### config.mk
export PLATFORM = asap7
export DESIGN_NAME = serving_window_flat
export DESIGN_NICKNAME = d
export VERILOG_FILES = /design/src/rtl/overcooked_pkg.sv /design/src/rtl/serving_window_if.sv /design/src/rtl/serving_slot.sv /design/src/rtl/serving_window.sv /design/src/flat_wrapper.sv
export SDC_FILE = /design/constraint.sdc
export NUM_CORES = 1
export LEC_CHECK = 0
export BUFFER_PORTS_ARGS = -buffer_cell BUFx2_ASAP7_75t_R
export CAP_MARGIN = 20
export CORE_MARGIN = 1
export CORE_UTILIZATION = 45
export CORNER = BC
export DETAILED_ROUTE_END_ITERATION = 6
export GPL_ROUTABILITY_DRIVEN = 0
export PLACE_DENSITY = 0.73
export SETUP_SLACK_MARGIN = 50.0
export SLEW_MARGIN = 40
export SYNTH_ARGS = -nofsm -noshare
export SYNTH_HDL_FRONTEND = slang
export SYNTH_SLANG_ARGS = --single-unit
### constraint.sdc
# times in ps, capacitances in fF
create_clock -name vsync -period 320 [get_ports vsync]
set_input_delay 32 -clock vsync [delete_from_list [all_inputs] [get_ports vsync]]
set_output_delay 32 -clock vsync [all_outputs]
set_load 0.5 [all_outputs]
### src/rtl/overcooked_pkg.sv
// Shared definitions for the kitchen/serving logic.
//   - item codes (ITEM_NONE, DISH_DONE)
//   - slot_state_t : serving-slot state encoding, also exported to the renderer
//   - SPACES / PLAYERS counts, timer width
//   - sat_add8     : 8-bit saturating add of up to two one-bit strobes
package overcooked_pkg;

    localparam int SPACES  = 2;
    localparam int PLAYERS = 2;
    localparam int TIMER_W = 6;

    localparam logic [3:0] ITEM_NONE = 4'd0;
    localparam logic [3:0] DISH_DONE = 4'd4;

    typedef enum logic [2:0] {
        SLOT_EMPTY   = 3'd0,
        SLOT_PRESENT = 3'd1,
        SLOT_WAIT    = 3'd2,
        SLOT_SERVED  = 3'd3,
        SLOT_REJECT  = 3'd4
    } slot_state_t;

    // Both slots can strobe in the same frame, so the counter may step by 2.
    function automatic logic [7:0] sat_add8(input logic [7:0] count, input logic [1:0] inc);
        logic [8:0] sum;
        sum = {1'b0, count} + 9'(inc[0]) + 9'(inc[1]);
        return (sum > 9'd255) ? 8'hFF : sum[7:0];
    endfunction

endpackage

### src/rtl/serving_window_if.sv
// Bundle between the serving window and its neighbours (players, tracker,
// renderer).
//   place_req/place_space/place_item : per-player drop requests
//   place_ack                        : per-player registered accept
//   clear_space                      : per-space "scored" pulse from the tracker
//   check_spaces                     : per-space item presented for scoring
//   space_items/space_status         : per-space contents and state for rendering
//   served_count/trashed_count       : saturating dish counters
// master = the environment driving requests, slave = serving_window.
interface serving_window_if;
    logic [1:0]      place_req;
    logic [1:0]      place_space;
    logic [1:0][3:0] place_item;
    logic [1:0]      place_ack;
    logic [1:0]      clear_space;
    logic [1:0][3:0] check_spaces;
    logic [1:0][3:0] space_items;
    logic [1:0][2:0] space_status;
    logic [7:0]      served_count;
    logic [7:0]      trashed_count;

    modport master (
        output place_req, place_space, place_item, clear_space,
        input  place_ack, check_spaces, space_items, space_status,
               served_count, trashed_count
    );

    modport slave (
        input  place_req, place_space, place_item, clear_space,
        output place_ack, check_spaces, space_items, space_status,
               served_count, trashed_count
    );
endinterface

### src/rtl/serving_slot.sv
// One serving-counter space: state machine, frame timer and item register.
//   vsync       : frame clock, state changes on the falling edge
//   clr         : synchronous clear (reset or menu)
//   place_en    : arbitrated drop into this slot (only raised while EMPTY)
//   place_item  : item being dropped
//   clear_in    : tracker acknowledge; only honoured in WAIT
//   state/item  : current slot state and stored item
//   check       : item while PRESENT, else 0
//   served_stb  : one-cycle strobe on WAIT -> SERVED
//   trashed_stb : one-cycle strobe on REJECT -> EMPTY
//
// state   | meaning
// EMPTY   | nothing on the counter, accepts a drop
// PRESENT | finished dish shown to the tracker for exactly one frame
// WAIT    | waiting ACK_FRAMES frames for clear_in, then re-present
// SERVED  | dish scored, flash shown for SERVE_FRAMES frames
// REJECT  | wrong item, trashed after REJECT_FRAMES frames
module serving_slot
    import overcooked_pkg::*;
#(
    parameter logic [3:0] DISH_CODE     = DISH_DONE,
    parameter int         ACK_FRAMES    = 3,
    parameter int         SERVE_FRAMES  = 30,
    parameter int         REJECT_FRAMES = 45
) (
    input  logic        vsync,
    input  logic        clr,
    input  logic        place_en,
    input  logic [3:0]  place_item,
    input  logic        clear_in,
    output slot_state_t state,
    output logic [3:0]  item,
    output logic [3:0]  check,
    output logic        served_stb,
    output logic        trashed_stb
);

    if (ACK_FRAMES < 1 || ACK_FRAMES > 63 || SERVE_FRAMES < 1 || SERVE_FRAMES > 63 ||
        REJECT_FRAMES < 1 || REJECT_FRAMES > 63) begin : g_bad_timer
        $error("serving_slot: frame counts must be within 1..63");
    end

    localparam logic [TIMER_W-1:0] ACK_T    = TIMER_W'(ACK_FRAMES);
    localparam logic [TIMER_W-1:0] SERVE_T  = TIMER_W'(SERVE_FRAMES);
    localparam logic [TIMER_W-1:0] REJECT_T = TIMER_W'(REJECT_FRAMES);

    slot_state_t        state_nx;
    logic [TIMER_W-1:0] timer, timer_nx;
    logic [3:0]         item_nx;
    logic               timer_tc;

    // Loaded with N, the state lasts N frames: the exit edge is the one that sees 1.
    assign timer_tc = (timer == TIMER_W'(1));

    always_ff @(negedge vsync) begin
        if (clr) begin
            state <= SLOT_EMPTY;
            timer <= '0;
            item  <= ITEM_NONE;
        end else begin
            state <= state_nx;
            timer <= timer_nx;
            item  <= item_nx;
        end
    end

    always_comb begin
        state_nx    = state;
        timer_nx    = timer;
        item_nx     = item;
        served_stb  = 1'b0;
        trashed_stb = 1'b0;
        case (state)
            SLOT_EMPTY: begin
                if (place_en && place_item != ITEM_NONE) begin
                    item_nx = place_item;
                    if (place_item == DISH_CODE) begin
                        state_nx = SLOT_PRESENT;
                    end else begin
                        state_nx = SLOT_REJECT;
                        timer_nx = REJECT_T;
                    end
                end
            end
            SLOT_PRESENT: begin
                state_nx = SLOT_WAIT;
                timer_nx = ACK_T;
            end
            SLOT_WAIT: begin
                if (clear_in) begin
                    served_stb = 1'b1;
                    state_nx   = SLOT_SERVED;
                    timer_nx   = SERVE_T;
                end else if (timer_tc) begin
                    state_nx = SLOT_PRESENT;
                    timer_nx = '0;
                end else begin
                    timer_nx = timer - TIMER_W'(1);
                end
            end
            SLOT_SERVED, SLOT_REJECT: begin
                if (timer_tc) begin
                    trashed_stb = (state == SLOT_REJECT);
                    state_nx    = SLOT_EMPTY;
                    timer_nx    = '0;
                    item_nx     = ITEM_NONE;
                end else begin
                    timer_nx = timer - TIMER_W'(1);
                end
            end
            default: begin
                state_nx = SLOT_EMPTY;
                timer_nx = '0;
                item_nx  = ITEM_NONE;
            end
        endcase
    end

    // Only PRESENT exposes the item, so the tracker sees one frame per presentation.
    assign check = (state == SLOT_PRESENT) ? item : ITEM_NONE;

endmodule

### src/rtl/serving_window.sv
// Serving window: two serving-counter spaces, drop arbitration between the two
// players, and saturating served/trashed counters.
//   vsync      : frame clock, all updates on the falling edge
//   reset      : synchronous active-high clear
//   game_state : 0 (menu) clears everything like reset
//   bus        : serving_window_if slave (placements, tracker handshake, render data)
module serving_window #(
    parameter logic [3:0] DISH_DONE     = overcooked_pkg::DISH_DONE,
    parameter int         ACK_FRAMES    = 3,
    parameter int         SERVE_FRAMES  = 30,
    parameter int         REJECT_FRAMES = 45
) (
    input  logic             vsync,
    input  logic             reset,
    input  logic [2:0]       game_state,
    serving_window_if.slave  bus
);
    import overcooked_pkg::*;

    logic            clr;
    slot_state_t     slot_st [SPACES];
    logic [1:0]      valid, accept;
    logic [1:0]      place_en, served_stb, trashed_stb;
    logic [1:0][3:0] slot_item_in, slot_item, slot_check;

    assign clr = reset || (game_state == 3'd0);

    // A drop is valid against the slot state latched at the start of the frame.
    // Player 0 wins a tie on the same space; write player 1 first so player 0 overrides.
    always_comb begin
        valid        = '0;
        accept       = '0;
        place_en     = '0;
        slot_item_in = '0;
        for (int p = 0; p < PLAYERS; p++) begin
            valid[p] = bus.place_req[p] && (bus.place_item[p] != ITEM_NONE) &&
                       (slot_st[bus.place_space[p]] == SLOT_EMPTY);
        end
        accept[0] = valid[0];
        accept[1] = valid[1] && !(valid[0] && (bus.place_space[0] == bus.place_space[1]));
        for (int s = 0; s < SPACES; s++) begin
            if (accept[1] && bus.place_space[1] == 1'(s)) begin
                place_en[s]     = 1'b1;
                slot_item_in[s] = bus.place_item[1];
            end
            if (accept[0] && bus.place_space[0] == 1'(s)) begin
                place_en[s]     = 1'b1;
                slot_item_in[s] = bus.place_item[0];
            end
        end
    end

    for (genvar s = 0; s < SPACES; s++) begin : g_slot
        serving_slot #(
            .DISH_CODE     (DISH_DONE),
            .ACK_FRAMES    (ACK_FRAMES),
            .SERVE_FRAMES  (SERVE_FRAMES),
            .REJECT_FRAMES (REJECT_FRAMES)
        ) u_slot (
            .vsync       (vsync),
            .clr         (clr),
            .place_en    (place_en[s]),
            .place_item  (slot_item_in[s]),
            .clear_in    (bus.clear_space[s]),
            .state       (slot_st[s]),
            .item        (slot_item[s]),
            .check       (slot_check[s]),
            .served_stb  (served_stb[s]),
            .trashed_stb (trashed_stb[s])
        );
    end

    always_ff @(negedge vsync) begin
        if (clr) begin
            bus.place_ack     <= '0;
            bus.served_count  <= '0;
            bus.trashed_count <= '0;
        end else begin
            bus.place_ack     <= accept;
            bus.served_count  <= sat_add8(bus.served_count, served_stb);
            bus.trashed_count <= sat_add8(bus.trashed_count, trashed_stb);
        end
    end

    always_comb begin
        bus.check_spaces = slot_check;
        bus.space_items  = slot_item;
        bus.space_status = '0;
        for (int s = 0; s < SPACES; s++) begin
            bus.space_status[s] = slot_st[s];
        end
    end

endmodule
### src/flat_wrapper.sv
// flat-port wrapper written by rule: the top's interface ports become plain ports
module serving_window_flat import overcooked_pkg::*;
#(
    parameter logic [3:0] DISH_DONE     = overcooked_pkg::DISH_DONE,
    parameter int         ACK_FRAMES    = 3,
    parameter int         SERVE_FRAMES  = 30,
    parameter int         REJECT_FRAMES = 45
)
  (vsync, reset, game_state, bus_place_req, bus_place_space, bus_place_item, bus_clear_space, bus_place_ack, bus_check_spaces, bus_space_items, bus_space_status, bus_served_count, bus_trashed_count);
  serving_window_if bus_i ();
  input  logic vsync;
  input  logic reset;
  input  logic [2:0] game_state;
  input wire logic [$bits(bus_i.place_req)-1:0] bus_place_req;
  input wire logic [$bits(bus_i.place_space)-1:0] bus_place_space;
  input wire logic [$bits(bus_i.place_item)-1:0] bus_place_item;
  input wire logic [$bits(bus_i.clear_space)-1:0] bus_clear_space;
  output wire logic [$bits(bus_i.place_ack)-1:0] bus_place_ack;
  output wire logic [$bits(bus_i.check_spaces)-1:0] bus_check_spaces;
  output wire logic [$bits(bus_i.space_items)-1:0] bus_space_items;
  output wire logic [$bits(bus_i.space_status)-1:0] bus_space_status;
  output wire logic [$bits(bus_i.served_count)-1:0] bus_served_count;
  output wire logic [$bits(bus_i.trashed_count)-1:0] bus_trashed_count;
  assign bus_i.place_req = bus_place_req;
  assign bus_i.place_space = bus_place_space;
  assign bus_i.place_item = bus_place_item;
  assign bus_i.clear_space = bus_clear_space;
  assign bus_place_ack = bus_i.place_ack;
  assign bus_check_spaces = bus_i.check_spaces;
  assign bus_space_items = bus_i.space_items;
  assign bus_space_status = bus_i.space_status;
  assign bus_served_count = bus_i.served_count;
  assign bus_trashed_count = bus_i.trashed_count;
  serving_window #(.DISH_DONE(DISH_DONE), .ACK_FRAMES(ACK_FRAMES), .SERVE_FRAMES(SERVE_FRAMES), .REJECT_FRAMES(REJECT_FRAMES)) u_core (.vsync(vsync), .reset(reset), .game_state(game_state), .bus(bus_i));
endmodule
==> results of run 1 <==
-- cell usage after synthesis (2+ instances only) --
library cell and instances:
INVx1_ASAP7_75t_R 48, DFFLQNx1_ASAP7_75t_R 44, NOR2x1_ASAP7_75t_R 22, OR3x1_ASAP7_75t_R 22
OA21x2_ASAP7_75t_R 21, AND3x1_ASAP7_75t_R 18, AO21x1_ASAP7_75t_R 16, AND2x2_ASAP7_75t_R 14
OA211x2_ASAP7_75t_R 14, XNOR2x2_ASAP7_75t_R 14, NAND2x1_ASAP7_75t_R 13, BUFx2_ASAP7_75t_R 10
AND4x1_ASAP7_75t_R 8, AO32x1_ASAP7_75t_R 7, AOI21x1_ASAP7_75t_R 7, OAI21x1_ASAP7_75t_R 7
OR2x2_ASAP7_75t_R 6, AO22x1_ASAP7_75t_R 5, OR4x1_ASAP7_75t_R 5, AOI22x1_ASAP7_75t_R 4
BUFx3_ASAP7_75t_R 4, NAND3x1_ASAP7_75t_R 4, XOR2x2_ASAP7_75t_R 3, AOI221x1_ASAP7_75t_R 2
FAx1_ASAP7_75t_R 2, OAI22x1_ASAP7_75t_R 2
-- registers in the layout, indices dropped and copies added (netlist names) --
name and flops:
u_core.g_slot.u_slot.state 6, u_core.bus.place_ack 2, u_core.bus.trashed_count 8, u_core.bus.served_count 8, u_core.g_slot.u_slot.item 8, u_core.g_slot.u_slot.timer 12
-- layout make-up --
class | instances | area, µm²
Fill cell | 465 | 28.2
Sequential cell | 44 | 12.9
Clock buffer | 7 | 0.671
Clock inverter | 1 | 0.0729
Multi-Input combinational cell | 226 | 25.6
Timing Repair Buffer | 157 | 15.0
Tap cell | 68 | 1.98
Inverter | 50 | 2.38
-- timing repair --
item	in CTS	in global routing
setup buffers	38	19
pin swaps	50	32
gates resized for setup	82	16
endpoints found under the setup margin	81	81
gates cloned	1	0
-- worst paths after layout --
path | end | startpoint | slack (ps)
max | bus_check_spaces[5] | u_core.g_slot[1].u_slot.state[1] | -24
min | u_core.g_slot[1].u_slot.timer[5] | u_core.g_slot[1].u_slot.timer[5] | 50
max reg2reg | u_core.bus.served_count[5] | u_core.g_slot[1].u_slot.state[1] | 52
min reg2reg | u_core.g_slot[1].u_slot.timer[5] | u_core.g_slot[1].u_slot.timer[5] | 50
-- logic make-up (layout without fill, tap and decap cells) --
kind of cell,after synthesis,count (layout),share of synthesized area
compound gates,88,88,0.249
xor+xnor,17,17,0.0673
fa+ha+maj,2,2,0.0101
buf+inv,65,215,0.0853
flops,44,44,0.317
simple gates,118,119,0.271
-- metal layers --
metal / track usage / vias up
M6: 0 / 0
M5: 0.0155 / 0
M1: - / 1447
M4: 0.0252 / 31
M3: 0.169 / 199
M7: 0 / -
M2: 0.175 / 1848
-- power by group --
part,switching (mW),internal [mW]
combinational,0.318,0.409
sequential,0.0487,0.289
clock,0.0687,0.0482
==> load_flow_metrics.sql, run 1 <==
INSERT INTO impl_metrics (metric_group, metric, value, unit) VALUES
('outcome', 'status', 'finished with violations', ''),
('outcome', 'failed_checks', 'negative setup slack', ''),
('timing', 'finalHoldWorstSlack', '50.0', 'ps'),
('cells_and_area', 'core_util_final', '0.674', ''),
('clock_tree', 'ctsHtreeMaxLevel', '2', ''),
('yosys', 'area_leader_netlist', 'DFFLQNx1_ASAP7_75t_R', ''),
('timing', 'timing.slew.headroom', '0.832', ''),
('timing', 'report.final.setup_viol', '14', ''),
('cells_and_area', 'antenna_cells_inserted', '0', ''),
('clock_tree', 'tritoncts.num_buffers', '5', ''),
('cells_and_area', 'drive_above_1_share', '0.559', ''),
('routing', 'dr.first_iter.drc_count', '42', ''),
('setup_path', 'arrival', '312', 'ps'),
('yosys', 'synthFlopType', 'DFFLQNx1_ASAP7_75t_R', ''),
('power_and_ir_drop', 'max-vdd-ir-drop', '4.28', 'mV'),
('placed_design', 'placed_cell_area', '49.8', 'µm²'),
('grt', 'pin_count_of_the_biggest_net_entering_global_routing', '14', ''),
('timing', 'final.setup_skew', '5.06', 'ps'),
('timing', 'finalMaxSlewViolations', '0', ''),
('clock_tree', 'cts.reportedPaths.clkPinSlew', '27', 'ps'),
('yosys', 'syn_inst', '334', ''),
('timing', 'final.setup.tns', '-225', 'ps'),
('routing', 'detail_route.wirelength', '894', 'µm'),
('setup_path', 'worstPathBufferInverterCount', '2', ''),
('placed_design', 'place.detailed.hpwl', '640', 'µm'),
('yosys', 'yosysSeqAreaShare', '0.317', ''),
('routing', 'routed_via_count_divided_by_cell_count', '6.37', ''),
('yosys', 'postSynth.asyncResetShare', '0', ''),
('grt', 'first_pass_grt_wire_length', '1430', 'µm'),
('setup_path', 'critical_path.startpoint_type', 'flop', ''),
('timing', 'timing_hold_violations_final', '0', ''),
('routing', 'drt_pre_antenna_iters', '4', ''),
('worst_hold_path', 'hold_class', 'flop to flop', ''),
('routing', 'm2_length', '337', 'µm'),
('clock_tree', 'clkSinkCount', '44', ''),
('setup_path', 'required', '288', 'ps'),
('power_and_ir_drop', 'power_per_cell_area', '20200', 'mW/mm²'),
('floorplanning', 'area_enclosed_by_the_die_boundary', '132', 'µm²'),
('run', 'timing.max_cap.violations', '0', ''),
('setup_path', 'max_stage_delay', '47', 'ps'),
('timing', 'unrepaired_setup_endpoints_after_global_routing', 'yes', ''),
('yosys', 'syn-num-nets', '355', ''),
('power_and_ir_drop', 'total_power', '1.18', 'mW'),
('grt', 'track_usage', '0.0796', ''),
('setup_path', 'crit_path_cell_trace', 'INVx2, OR3x2, NOR2x1, BUFx3', ''),
('yosys', 'synth_largest_type_area_fraction', '0.317', ''),
('routing', 'route.detailed.wl_per_inst', '1.62', 'µm'),
('routing', 'via_total_after_detailed_routing', '3525', ''),
('floorplanning', 'dieWidth', '11.5', 'µm'),
('setup_path', 'slowest_stage_cell_cp', 'DFFLQNx1_ASAP7_75t_R', ''),
('setup_path', 'critical_path_peak_fanout', '5', ''),
('floorplanning', 'num_io_pins', '59', ''),
('yosys', 'ys_types', '38', ''),
('routing', 'routed.top_layer', 'M5', ''),
('clock_tree', 'clkLatencyLatePin', '42', 'ps'),
('yosys', 'total_standard_cell_area_after_synthesis', '40.5', 'µm²'),
('cells_and_area', 'synthToLayoutAreaGrowth', '44.4', '%'),
('worst_hold_path', 'hold_path_depth', '1', ''),
('placed_design', 'pre_cts_slack', '-60.0', 'ps'),
('routing', 'detailroute.wirelength.m3', '459', 'µm'),
('routing', 'routed-wl-m4', '77', 'µm'),
('cells_and_area', 'final-instance-count-excl-fill', '553', ''),
('placed_design', 'numPlacedInstances', '487', ''),
('timing', 'setup_slack', '-23.6', 'ps'),
('routing', 'postRouteAntennaNets', '0', ''),
('setup_path', 'r2r_depth', '12', ''),
('placed_design', 'port-buffer-count', '58', ''),
('routing', 'drc_errors', '0', ''),
('clock_tree', 'cts_hold_repair.buffers', '0', ''),
('clock_tree', 'ctsRootBufferMaster', 'BUFx2_ASAP7_75t_R', ''),
('clock_tree', 'tritoncts_clock_tree', 'done', '');
(Power assumes the default switching activity.)
==> inputs of run 2 (changes only) <==
Settings changed: REMOVE_ABC_BUFFERS from default to 1.
==> run 2 against run 1 <==
Net effect:
- the flow still finishes with violations (negative setup slack)
- wire length is 2.1% higher
- die area did not move
- worst hold slack worse by 0.72 ps
- clock power grew 26%
- worst setup slack lost 6.2 ps
- critical path depth stayed put
- register-to-register slack better by 8 ps
- sequential power is essentially flat
- clock-buffer cell count down 1
- critical endpoint is now bus_check_spaces[7]
==> load_flow_metrics.sql, run 2 (same netlist as run 1, synthesis figures left out) <==
INSERT INTO impl_metrics (metric_group, metric, value, unit) VALUES
('timing', 'final.setup_skew', '4.62', 'ps'),
('floorplanning', 'core_area', '86.8', 'µm²'),
('routing', 'dr.first_iter.drc_count', '87', ''),
('clock_tree', 'tritoncts_clock_tree', 'done', ''),
('cells_and_area', 'largest_reg_flops', '12', ''),
('floorplanning', 'num_io_pins', '59', ''),
('cells_and_area', 'top_register', 'u_core.g_slot.u_slot.timer', ''),
('placed_design', 'pre_cts_slack', '-66.6', 'ps'),
('setup_path', 'critical_path.startpoint_type', 'flop', ''),
('grt', 'gr-total-overflow', '0', ''),
('run', 'timing.max_cap.violations', '0', ''),
('power_and_ir_drop', 'max-vdd-ir-drop', '5.38', 'mV'),
('setup_path', 'crit_path_cell_trace', 'INVx2, OR3x2, NOR2x1, BUFx3', ''),
('setup_path', 'critical_path_peak_fanout', '6', ''),
('worst_hold_path', 'hold_class', 'flop to flop', ''),
('cells_and_area', 'design.final.nets', '516', ''),
('clock_tree', 'clkSinkCount', '44', ''),
('routing', 'drt_pre_antenna_iters', '4', ''),
('timing', 'finalHoldWorstSlack', '49.3', 'ps'),
('placed_design', 'port-buffer-count', '58', ''),
('placed_design', 'numPlacedInstances', '488', ''),
('cells_and_area', 'core_util_final', '0.689', ''),
('outcome', 'status', 'finished with violations', ''),
('routing', 'via_total_after_detailed_routing', '3602', ''),
('clock_tree', 'cts_hold_repair.buffers', '0', ''),
('clock_tree', 'ctsHtreeMaxLevel', '2', ''),
('grt', 'first_pass_grt_wire_length', '1460', 'µm'),
('power_and_ir_drop', 'total_power', '1.25', 'mW'),
('timing', 'setup_slack', '-29.8', 'ps'),
('routing', 'm2_length', '351', 'µm'),
('routing', 'detailroute.wirelength.m3', '461', 'µm'),
('clock_tree', 'cts.reportedPaths.clkPinSlew', '31', 'ps'),
('grt', 'number_of_global_route_vias_before_repair', '3283', ''),
('power_and_ir_drop', 'power_per_cell_area', '20900', 'mW/mm²'),
('routing', 'route.detailed.wl_per_inst', '1.62', 'µm'),
('floorplanning', 'fp-row-count', '34', ''),
('routing', 'postRouteAntennaNets', '0', ''),
('routing', 'detail_route.wirelength', '913', 'µm'),
('power_and_ir_drop', 'cellLeakagePower', '46.8', 'nW'),
('setup_path', 'max_stage_delay', '48', 'ps'),
('cells_and_area', 'final-instance-count-excl-fill', '564', ''),
('setup_path', 'slowest_stage_cell_cp', 'DFFLQNx1_ASAP7_75t_R', ''),
('routing', 'routed_via_count_divided_by_cell_count', '6.39', ''),
('setup_path', 'required', '288', 'ps'),
('clock_tree', 'ctsRootBufferMaster', 'BUFx2_ASAP7_75t_R', ''),
('setup_path', 'arrival', '318', 'ps'),
('floorplanning', 'dieWidth', '11.5', 'µm'),
('cells_and_area', 'antenna_cells_inserted', '0', ''),
('timing', 'timing_hold_violations_final', '0', ''),
('setup_path', 'worst_setup_path_end_kind', 'output pin', ''),
('grt', 'pin_count_of_the_biggest_net_entering_global_routing', '16', ''),
('timing', 'final.setup.tns', '-337', 'ps'),
('placed_design', 'place.detailed.hpwl', '631', 'µm'),
('cells_and_area', 'mostFrequentLayoutCell', 'BUFx3_ASAP7_75t_R', ''),
('setup_path', 'setup.worst_path.class', 'flop to output pin', ''),
('clock_tree', 'clkLatencyLatePin', '43', 'ps'),
('timing', 'report.final.setup_viol', '19', ''),
('timing', 'timing_worst_slew_pin_value', '47.5', 'ps'),
('clock_tree', 'tritoncts.num_buffers', '5', ''),
('outcome', 'failed_checks', 'negative setup slack', ''),
('cells_and_area', 'final_cell_mix', 'BUFx3_ASAP7_75t_R (136), INVx1_ASAP7_75t_R (41), DFFLQNx1_ASAP7_75t_R (39)', ''),
('placed_design', 'placed_cell_area', '49.4', 'µm²'),
('cells_and_area', 'fin_area', '59.8', 'µm²'),
('cells_and_area', 'synthToLayoutAreaGrowth', '47.5', '%'),
('grt', 'track_usage', '0.0820', ''),
('routing', 'routed-wl-m4', '81', 'µm'),
('timing', 'timing.slew.headroom', '0.852', ''),
('floorplanning', 'area_enclosed_by_the_die_boundary', '132', 'µm²'),
('clock_tree', 'cts_buffer_depth', '2', ''),
('timing', 'unrepaired_setup_endpoints_after_global_routing', 'yes', ''),
('floorplanning', 'initial_utilization', '0.467', ''),
('timing', 'finalMaxSlewViolations', '0', ''),
('routing', 'drc_errors', '0', ''),
('cells_and_area', 'drive_above_1_share', '0.569', ''),
('floorplanning', 'dieHeight', '11.5', 'µm');
## run 2: what timing repair did
action                     in CTS  in global routing
pin swaps                      56                 30
gates cloned                    0                  0
setup buffers                  40                 28
setup endpoints to repair      81                 80
gates resized for setup       102                 14
## run 2: final timing paths
| check | to | slack [ps] | start | depth (start not counted) |
|---|---|---|---|---|
| setup / recovery | bus_check_spaces[7] | -30 | u_core.g_slot[1].u_slot.state[2] | 4 |
| hold / removal | u_core.g_slot[1].u_slot.timer[5] | 49 | u_core.g_slot[1].u_slot.timer[5] | 1 |
| setup reg to reg | u_core.bus.served_count[0] | 60 | u_core.g_slot[0].u_slot.state[2] | 12 |
| hold reg to reg | u_core.g_slot[1].u_slot.timer[5] | 49 | u_core.g_slot[1].u_slot.timer[5] | 1 |
## run 2: power breakdown
group          switching (mW)  total (mW)  internal, mW
combinational           0.332       0.767         0.435
sequential             0.0441       0.334         0.290
clock                  0.0796       0.148        0.0683
## run 2: layout make-up
| cell class | instances | area, µm² |
|---|---|---|
| clock buffer | 6 | 0.802 |
| clock inverter | 2 | 0.190 |
| fill | 425 | 27.0 |
| inverter | 50 | 2.36 |
| multi-input combinational | 225 | 25.2 |
| sequential | 44 | 12.9 |
| tap | 68 | 1.98 |
| timing repair buffer | 169 | 16.3 |
## run 2: worst max-delay path, delay by kind of cell (launching register included)
kind | cells | cell delay (ps)
buf+inv | 2 | 21
flops | 1 | 48
simple gates | 2 | 44
## run 2: per-layer routing
metal | part of all wire | track usage
M7 | 0 | 0
M6 | 0 | 0
M5 | 0.021 | 0.0171
M4 | 0.089 | 0.0277
M3 | 0.50 | 0.171
M2 | 0.38 | 0.182
==> inputs of run 3 (changes only) <==
Clock period 320 ps to 400 ps, I/O delays scaled along.
==> run 3 against run 2 <==
Net effect:
- largest power group unchanged
- cell count fell by 6.6%
- largest cell class unchanged
- worst hold slack improved by 1.2 ps
- register-to-register slack improved by 49 ps
- the run now ends clean
- first-iteration DRC count fell by 17%
==> load_flow_metrics.sql, run 3 (same netlist as run 1, synthesis figures left out) <==
INSERT INTO impl_metrics (metric_group, metric, value, unit) VALUES
('grt', 'pin_count_of_the_biggest_net_entering_global_routing', '19', ''),
('power_and_ir_drop', 'total_power', '0.953', 'mW'),
('outcome', 'status', 'completed', ''),
('routing', 'postRouteAntennaNets', '0', ''),
('setup_path', 'setup.worst_path.class', 'flop to output pin', ''),
('cells_and_area', 'multi_input_area', '24.6', 'µm²'),
('routing', 'route.detailed.wl_per_inst', '1.65', 'µm'),
('timing', 'finalMaxSlewViolations', '0', ''),
('routing', 'drt_pre_antenna_iters', '4', ''),
('placed_design', 'place.detailed.hpwl', '623', 'µm'),
('floorplanning', 'fp-row-count', '34', ''),
('grt', 'track_usage', '0.0794', ''),
('timing', 'timing_worst_slew_pin_value', '86.6', 'ps'),
('clock_tree', 'ctsHtreeMaxLevel', '2', ''),
('cells_and_area', 'design.final.nets', '479', ''),
('floorplanning', 'area_enclosed_by_the_die_boundary', '132', 'µm²'),
('cells_and_area', 'synthToLayoutAreaGrowth', '35.4', '%'),
('timing', 'unrepaired_setup_endpoints_after_global_routing', 'yes', ''),
('power_and_ir_drop', 'max-vdd-ir-drop', '4.28', 'mV'),
('clock_tree', 'clkLatencyLatePin', '42', 'ps'),
('setup_path', 'critical_path_peak_fanout', '6', ''),
('clock_tree', 'tritoncts.num_buffers', '5', ''),
('routing', 'routed-wl-m4', '63', 'µm'),
('setup_path', 'required', '360', 'ps'),
('cells_and_area', 'final.fill_count', '467', ''),
('setup_path', 'worst_setup_path_end_kind', 'output pin', ''),
('routing', 'detail_route.wirelength', '867', 'µm'),
('timing', 'report.final.setup_viol', '0', ''),
('clock_tree', 'cts_hold_repair.buffers', '0', ''),
('worst_hold_path', 'hold_class', 'flop to flop', ''),
('grt', 'gr-total-overflow', '0', ''),
('clock_tree', 'cts_buffer_depth', '2', ''),
('grt', 'first_pass_grt_wire_length', '1430', 'µm'),
('setup_path', 'crit_start', 'u_core.g_slot[1].u_slot.state[1]', ''),
('clock_tree', 'cts.reportedPaths.clkPinSlew', '30', 'ps'),
('clock_tree', 'tritoncts_clock_tree', 'done', ''),
('routing', 'detailroute.wirelength.m3', '430', 'µm'),
('floorplanning', 'num_io_pins', '59', ''),
('cells_and_area', 'mostFrequentLayoutCell', 'BUFx3_ASAP7_75t_R', ''),
('floorplanning', 'dieWidth', '11.5', 'µm'),
('cells_and_area', 'antenna_cells_inserted', '0', ''),
('placed_design', 'numPlacedInstances', '469', ''),
('setup_path', 'critical_path.startpoint_type', 'flop', ''),
('routing', 'routed_via_count_divided_by_cell_count', '6.41', ''),
('routing', 'm2_length', '353', 'µm'),
('cells_and_area', 'final-instance-count-excl-fill', '527', ''),
('clock_tree', 'ctsRootBufferMaster', 'BUFx2_ASAP7_75t_R', ''),
('floorplanning', 'dieHeight', '11.5', 'µm'),
('power_and_ir_drop', 'cellLeakagePower', '40.7', 'nW'),
('power_and_ir_drop', 'power_per_cell_area', '17400', 'mW/mm²'),
('routing', 'drc_errors', '0', ''),
('grt', 'number_of_global_route_vias_before_repair', '3188', ''),
('timing', 'final.setup_skew', '4.17', 'ps'),
('timing', 'timing_hold_violations_final', '0', ''),
('cells_and_area', 'top_register', 'u_core.g_slot.u_slot.timer', ''),
('cells_and_area', 'largest_reg_flops', '12', ''),
('setup_path', 'timing.rr.start', 'u_core.g_slot[0].u_slot.state[2]', ''),
('routing', 'via_total_after_detailed_routing', '3379', ''),
('placed_design', 'port-buffer-count', '58', ''),
('cells_and_area', 'layout.area.seq', '12.8', 'µm²'),
('run', 'timing.max_cap.violations', '0', ''),
('worst_hold_path', 'holdCritStartpoint', 'u_core.g_slot[1].u_slot.timer[3]', ''),
('timing', 'timing.slew.headroom', '0.729', ''),
('routing', 'dr.first_iter.drc_count', '72', ''),
('setup_path', 'arrival', '357', 'ps'),
('cells_and_area', 'final_cell_mix', 'BUFx3_ASAP7_75t_R (106), DFFLQNx1_ASAP7_75t_R (43), INVx1_ASAP7_75t_R (42)', ''),
('clock_tree', 'clkSinkCount', '44', ''),
('setup_path', 'r2r_setup_slk', '108', 'ps'),
('cells_and_area', 'drive_above_1_share', '0.508', ''),
('floorplanning', 'core_area', '86.8', 'µm²'),
('floorplanning', 'initial_utilization', '0.467', '');
run 3: through the flow:
| step | setup TNS [ps] | setup WS (ps) | hold slack, ps | instance area, µm² | util |
|---|---|---|---|---|---|
| floorplan | -306 | -41.1 | 44.7 | 39.3 | - |
| global placement | -252 | -33.5 | 45.6 | 47.6 | 0.549 |
| detailed placement | -273 | -36.3 | 46.5 | 47.6 | 0.549 |
| CTS | 0 | 3.40 | 50.4 | 53.5 | 0.617 |
| global route | -24.1 | -4.27 | 52.4 | 54.9 | 0.632 |
| finish | 0 | 3.10 | 50.5 | 54.9 | 0.632 |
run 3: path summary, 6_finish.rpt:
check                                          end  depth (start not counted)
setup / recovery               bus_check_spaces[5]                          4
hold / removal    u_core.g_slot[1].u_slot.timer[3]                          1
setup reg to reg       u_core.bus.trashed_count[2]                         11
hold reg to reg   u_core.g_slot[1].u_slot.timer[3]                          1
run 3: worst max-delay path, stage by stage (launching register included):
cell                  delay (ps)
DFFLQNx1_ASAP7_75t_R          48
INVx2_ASAP7_75t_R              8
OR3x2_ASAP7_75t_R             33
NOR2x1_ASAP7_75t_R            10
BUFx3_ASAP7_75t_R             13
run 3: per-layer routing:
metal	part of all wire	global-route usage
M2	0.41	0.179
M3	0.50	0.163
M4	0.073	0.0258
M5	0.023	0.0180
M6	0	0
M7	0	0
run 3: area by class of cell:
type                       count  share of cell area
sequential                    44               0.234
timing repair buffer         132               0.220
clock inverter                 2             0.00346
inverter                      50              0.0428
multi-input combinational    225               0.449
tap                           68              0.0362
clock buffer                   6              0.0146
run 3: repair_timing:
item | CTS | global route
hold endpoints to repair | 0 | 0
endpoints found under the setup margin | 48 | 49
pin swaps | 17 | 4
setup buffers | 39 | 11
gates resized for setup | 66 | 10
run 3: report_power, final:
group | switching [mW] | internal [mW]
sequential | 0.0419 | 0.231
combinational | 0.246 | 0.316
clock | 0.0638 | 0.0547
